## src/rtl/program_encoder.sv

```systemverilog
// Program encoder: turns a stream of assembler-level commands into 32-bit
// MIPS-style instruction words and writes them to instruction memory.
module program_encoder #(
    parameter int ADDR_W = 8
) (
    input  logic              clk,
    input  logic              rst_n,
    input  logic              start,
    input  logic              cmd_valid,
    output logic              cmd_ready,
    input  logic [2:0]        cmd_kind,
    input  logic [4:0]        cmd_rs,
    input  logic [4:0]        cmd_rt,
    input  logic [4:0]        cmd_rd,
    input  logic [4:0]        cmd_shamt,
    input  logic [5:0]        cmd_funct,
    input  logic [15:0]       cmd_imm,
    input  logic [25:0]       cmd_target,
    output logic              imem_we,
    output logic [ADDR_W-1:0] imem_addr,
    output logic [31:0]       imem_wdata,
    output logic              busy,
    output logic              done,
    output logic              err
);

    localparam logic [1:0] S_IDLE   = 2'd0;
    localparam logic [1:0] S_ACCEPT = 2'd1;
    localparam logic [1:0] S_WRITE  = 2'd2;
    localparam logic [1:0] S_DONE   = 2'd3;

    localparam logic [2:0] K_RTYPE = 3'd0;
    localparam logic [2:0] K_LW    = 3'd1;
    localparam logic [2:0] K_SW    = 3'd2;
    localparam logic [2:0] K_BEQ   = 3'd3;
    localparam logic [2:0] K_ADDI  = 3'd4;
    localparam logic [2:0] K_JMP   = 3'd5;
    localparam logic [2:0] K_END   = 3'd6;

    localparam logic [ADDR_W-1:0] LAST = '1;
    localparam logic [31:0]       HALT = 32'hFC00_0000;

    logic [1:0]        state_q, state_d;
    logic [ADDR_W-1:0] cnt_q, cnt_d;
    logic [31:0]       wdata_q, wdata_d;
    logic              halt_q, halt_d;
    logic              err_q, err_d;

    logic [31:0] enc_word;
    logic        illegal;
    logic        full;

    always_comb begin
        enc_word = 32'd0;
        illegal  = 1'b0;
        case (cmd_kind)
            K_RTYPE: enc_word = {6'b000000, cmd_rs, cmd_rt, cmd_rd,
                                 cmd_shamt, cmd_funct};
            K_LW:    enc_word = {6'b100011, cmd_rs, cmd_rt, cmd_imm};
            K_SW:    enc_word = {6'b101011, cmd_rs, cmd_rt, cmd_imm};
            K_BEQ:   enc_word = {6'b000100, cmd_rs, cmd_rt, cmd_imm};
            K_ADDI:  enc_word = {6'b001000, cmd_rs, cmd_rt, cmd_imm};
            K_JMP:   enc_word = {6'b000010, cmd_target};
            K_END:   enc_word = HALT;
            default: illegal  = 1'b1;
        endcase
    end

    assign full = (cnt_q == LAST);

    always_comb begin
        state_d = state_q;
        cnt_d   = cnt_q;
        wdata_d = wdata_q;
        halt_d  = halt_q;
        err_d   = err_q;
        case (state_q)
            S_IDLE: begin
                if (start) begin
                    state_d = S_ACCEPT;
                    cnt_d   = '0;
                    err_d   = 1'b0;
                end
            end
            S_ACCEPT: begin
                if (cmd_valid) begin
                    // The last slot always receives HALT so a program is terminated.
                    if (illegal && !full) begin
                        err_d = 1'b1;
                    end else begin
                        state_d = S_WRITE;
                        halt_d  = full || (cmd_kind == K_END);
                        wdata_d = (full || cmd_kind == K_END) ? HALT : enc_word;
                        if (full && cmd_kind != K_END)
                            err_d = 1'b1;
                    end
                end
            end
            S_WRITE: begin
                if (halt_q) begin
                    state_d = S_DONE;
                end else begin
                    state_d = S_ACCEPT;
                    cnt_d   = cnt_q + 1'b1;
                end
            end
            default: state_d = S_IDLE;
        endcase
    end

    always_ff @(posedge clk or negedge rst_n) begin
        if (!rst_n) begin
            state_q <= S_IDLE;
            cnt_q   <= '0;
            wdata_q <= 32'd0;
            halt_q  <= 1'b0;
            err_q   <= 1'b0;
        end else begin
            state_q <= state_d;
            cnt_q   <= cnt_d;
            wdata_q <= wdata_d;
            halt_q  <= halt_d;
            err_q   <= err_d;
        end
    end

    assign cmd_ready  = (state_q == S_ACCEPT);
    assign imem_we    = (state_q == S_WRITE);
    assign busy       = (state_q != S_IDLE);
    assign done       = (state_q == S_DONE);
    assign err        = err_q;
    assign imem_addr  = cnt_q;
    assign imem_wdata = wdata_q;

endmodule

```

## config.mk

```make
export PLATFORM = ihp-sg13g2
export DESIGN_NAME = program_encoder
export DESIGN_NICKNAME = d
export VERILOG_FILES = /design/src/rtl/program_encoder.sv
export SDC_FILE = /design/constraint.sdc
export NUM_CORES = 1
export LEC_CHECK = 0
export ABC_AREA = 1
export ABC_CLOCK_PERIOD_IN_PS = 1700
export BUFFER_PORTS_ARGS = -buffer_cell sg13g2_buf_2
export CORE_MARGIN = 35
export CORE_UTILIZATION = 25
export DETAILED_ROUTE_END_ITERATION = 6
export HOLD_SLACK_MARGIN = 0.08
export SYNTH_ARGS = -nofsm -noshare
export SYNTH_HDL_FRONTEND = slang
export SYNTH_SLANG_ARGS = --single-unit
export TNS_END_PERCENT = 10
```

## constraint.sdc

```tcl
create_clock -name clk -period 1.7 [get_ports clk]
set_clock_uncertainty 0.05 [all_clocks]
set_input_delay 0.255 -clock clk [delete_from_list [all_inputs] [get_ports clk]]
set_output_delay 0.255 -clock clk [all_outputs]
set_load 0.02 [all_outputs]
```

==> impl_results.md <==
* Drt pass-1 iters at 4
* Seq pwr share at 53.5%
* Global-route wire length before repair at 19.8 mm
* Initial Util at 26.1%
* Worst-path fanout max at 8
* Leading cell type in the layout, fill and taps excluded: buf_2
* P_leak at 794 nW
* CP max stage delay at 0.23 ns
* Routed Antenna Nets at 0
* Avg WL per Cell at 29.3 µm
* Critical Path, Cell by Cell: nand3_1, nor3_2, nand4_1, buf_4, nand2_2, nand2_2, buf_1, nand2_1, nand2_1
* Synthesized Nets at 400
* Setup_tns at 0 ns
* Worst slew pin tran at 0.327 ns
* Dpl cell area at 0.00586 mm²
* DR iter-0 viols at 79
* Reported net switching power at 1.15 mW
* Crit path DAT at 1.52 ns
* Final worst slack at 0.245 ns
* Yosys top cell area share at 43.0%
* Worst vdd ir at 11900 µV
* DPL Wire Length at 12.1 mm
* Max Slew Vio Count at 0
* Metal4 routed WL at 322 µm
* Placer Congestion at 0.585
* IO Count at 120
* Clk pwr share at 12.1%
* Cells after synthesis at 325
* Worst hold margin at 0.189 ns
* Die X at 208 µm
* CTS tree: built
* Post-CTS resize count at 0
* Clock tree buffer depth at 2
* TritonCTS Buffers at 9
* Share of cells above drive strength 1 at 48.4%
* Avg Inst Size Synth at 14.7 µm²
* Outcome: finished clean
* Overall routing resource usage at 4.29%
* Reg clk slew, reported paths at 0.05 ns
* Metal3 WL at 7.06 mm
* Ys Warns at 1
* Element type at the critical path end: register
* Final hold viol count at 0
* Synth Cell Area at 0.00478 mm²
* ANT cells at 0
* DRT Metal2 WL at 6.61 mm
* WL final at 14.0 mm
* Fin nets at 548
* Pins over their fanout limit at 0
* # DRC at 0
* Vias in the first global route at 2738
* Final period util at 85.6%
* Routed vias/inst at 5.34
* Core Region at 0.0183 mm²
* Total gr overflow at 0
* Max-cap violation count at 0
* CTS Root Cell: buf_4
* # H-tree levels at 3
* Power, Total at 3.66 mW
* Row Count at 35
* Distinct cells, synth at 22
* Die Footprint at 0.0434 mm²
* Clk sinks at 42
* Seq/Total Area, Yosys at 43.0%
* Final setup viols at 0
* Skew-Pair Late Insertion Delay at 0.23 ns
* Port bufs at 119
* Post-route insts no fill at 477
* Slowest CP cell: dfrbpq_1
* RSZ-0062 raised after global routing: no
* Tmin final at 1.46 ns
* CP Class: register to register
* Worst Path Required at 1.77 ns
* Tap cells at 0
* Hold buffers post-CTS at 0
* DP Cell Count at 460
* Via count at 2546
* Area Overhead vs Synth at 26.5%
* Slew Limit Headroom at 87.0%
* Logic gate share of total power at 34.4%
* Int Power at 2.51 mW
* Die height at 208 µm
* Top post-synthesis cells by area: dfrbpq_1, nand2_2, nand2_1, a22oi_1, nor2b_1
* DP Worst Slack at 0.0523 ns
* Setup bufs post-CTS at 0
* Largest area contributor in the netlist: dfrbpq_1
* Synthesized flop and latch total at 42
* Final Cell Area at 0.00605 mm²
* Fmax at 0.687 GHz
* Class of the worst hold path: input port to register
* Initial antenna violation count at 0
* Most frequent cells in the layout: buf_2, nand2_2, nand2_1
* Largest net degree at the start of global routing at 9
* Sw Ratio at 31.4%
* Power density over cell area at 605 mW/mm²
* Final Core Density at 33.1%
* Startpoint Class: register
[critical path: cells and delay by family (launching register included)]
kind                   cells  cell delay, ns
and+or+nand+nor            7            0.73
DFF                        1            0.23
buffers and inverters      2            0.34
[per-layer routing]
| layer | global-route usage (%) | share of wire, % | vias up |
|---|---|---|---|
| Metal2 | 9.54 | 47 | 1126 |
| Metal5 | 0 | 0 | - |
| Metal3 | 7.77 | 50 | 37 |
| Metal4 | 0 | 2.3 | 0 |
| Metal1 | - | - | 1383 |
[state kept, by name, indices dropped and copies added (netlist names)]
signal      count
halt_q          1
err             1
imem_addr       8
state_q         2
imem_wdata     30
[worst paths after layout]
check                           depth (start not counted)  slack [ns]           from        endpoint
worst max register to register                          9        0.24   imem_addr[0]  imem_wdata[27]
worst min register to register                          2        0.24  imem_wdata[1]   imem_wdata[1]
worst min-delay path                                    4        0.19      cmd_valid      state_q[0]
max in group asynchronous                               3        0.93          rst_n  imem_wdata[18]
worst max-delay path                                    9        0.24   imem_addr[0]  imem_wdata[27]
min in group asynchronous                               2        0.37          rst_n   imem_wdata[1]
[final cells by class]
| cell class | instances | area (µm²) |
|---|---|---|
| Timing Repair Buffer | 154 | 1350 |
| Sequential cell | 42 | 2060 |
| Clock buffer | 9 | 131 |
| Multi-Input combinational cell | 245 | 2360 |
| Fill cell | 1248 | 12200 |
| Inverter | 21 | 114 |
| Clock inverter | 6 | 32.7 |
[power groups by stage]
stage | combinational [mW] | sequential, mW | clock, mW
detailed placement | 1.30 | 1.97 | 0
CTS | 1.31 | 1.96 | 0.464
finish | 1.26 | 1.96 | 0.443
floorplan | 0.653 | 2.12 | 0
global route | 1.41 | 1.98 | 0.504
global placement | 1.29 | 1.96 | 0
[synthesized netlist by cell type]
cell and number:
nand2_2 92, nand2_1 55, dfrbpq_1 42, a22oi_1 26
inv_1 21, nor2b_1 18, nor3_1 12, o21ai_1 9
nand3_1 8, nor2_1 8, buf_8 6, a21oi_1 5
buf_2 5, buf_1 4, nor2_2 3, nor3_2 3
buf_4 2, nand4_1 2, a21oi_2 1, and2_1 1
nand2b_1 1, xnor2_1 1
[logic make-up (layout without fill, tap and decap cells)]
family          count (synthesis)  in the layout  synth area share (%)
buf+inv                        38            190                  7.52
simple gates                  203            203                  40.3
flops                          42             42                  43.0
xor+xnor                        1              1                 0.304
compound gates                 41             41                  8.86
(Power assumes the default switching activity.)
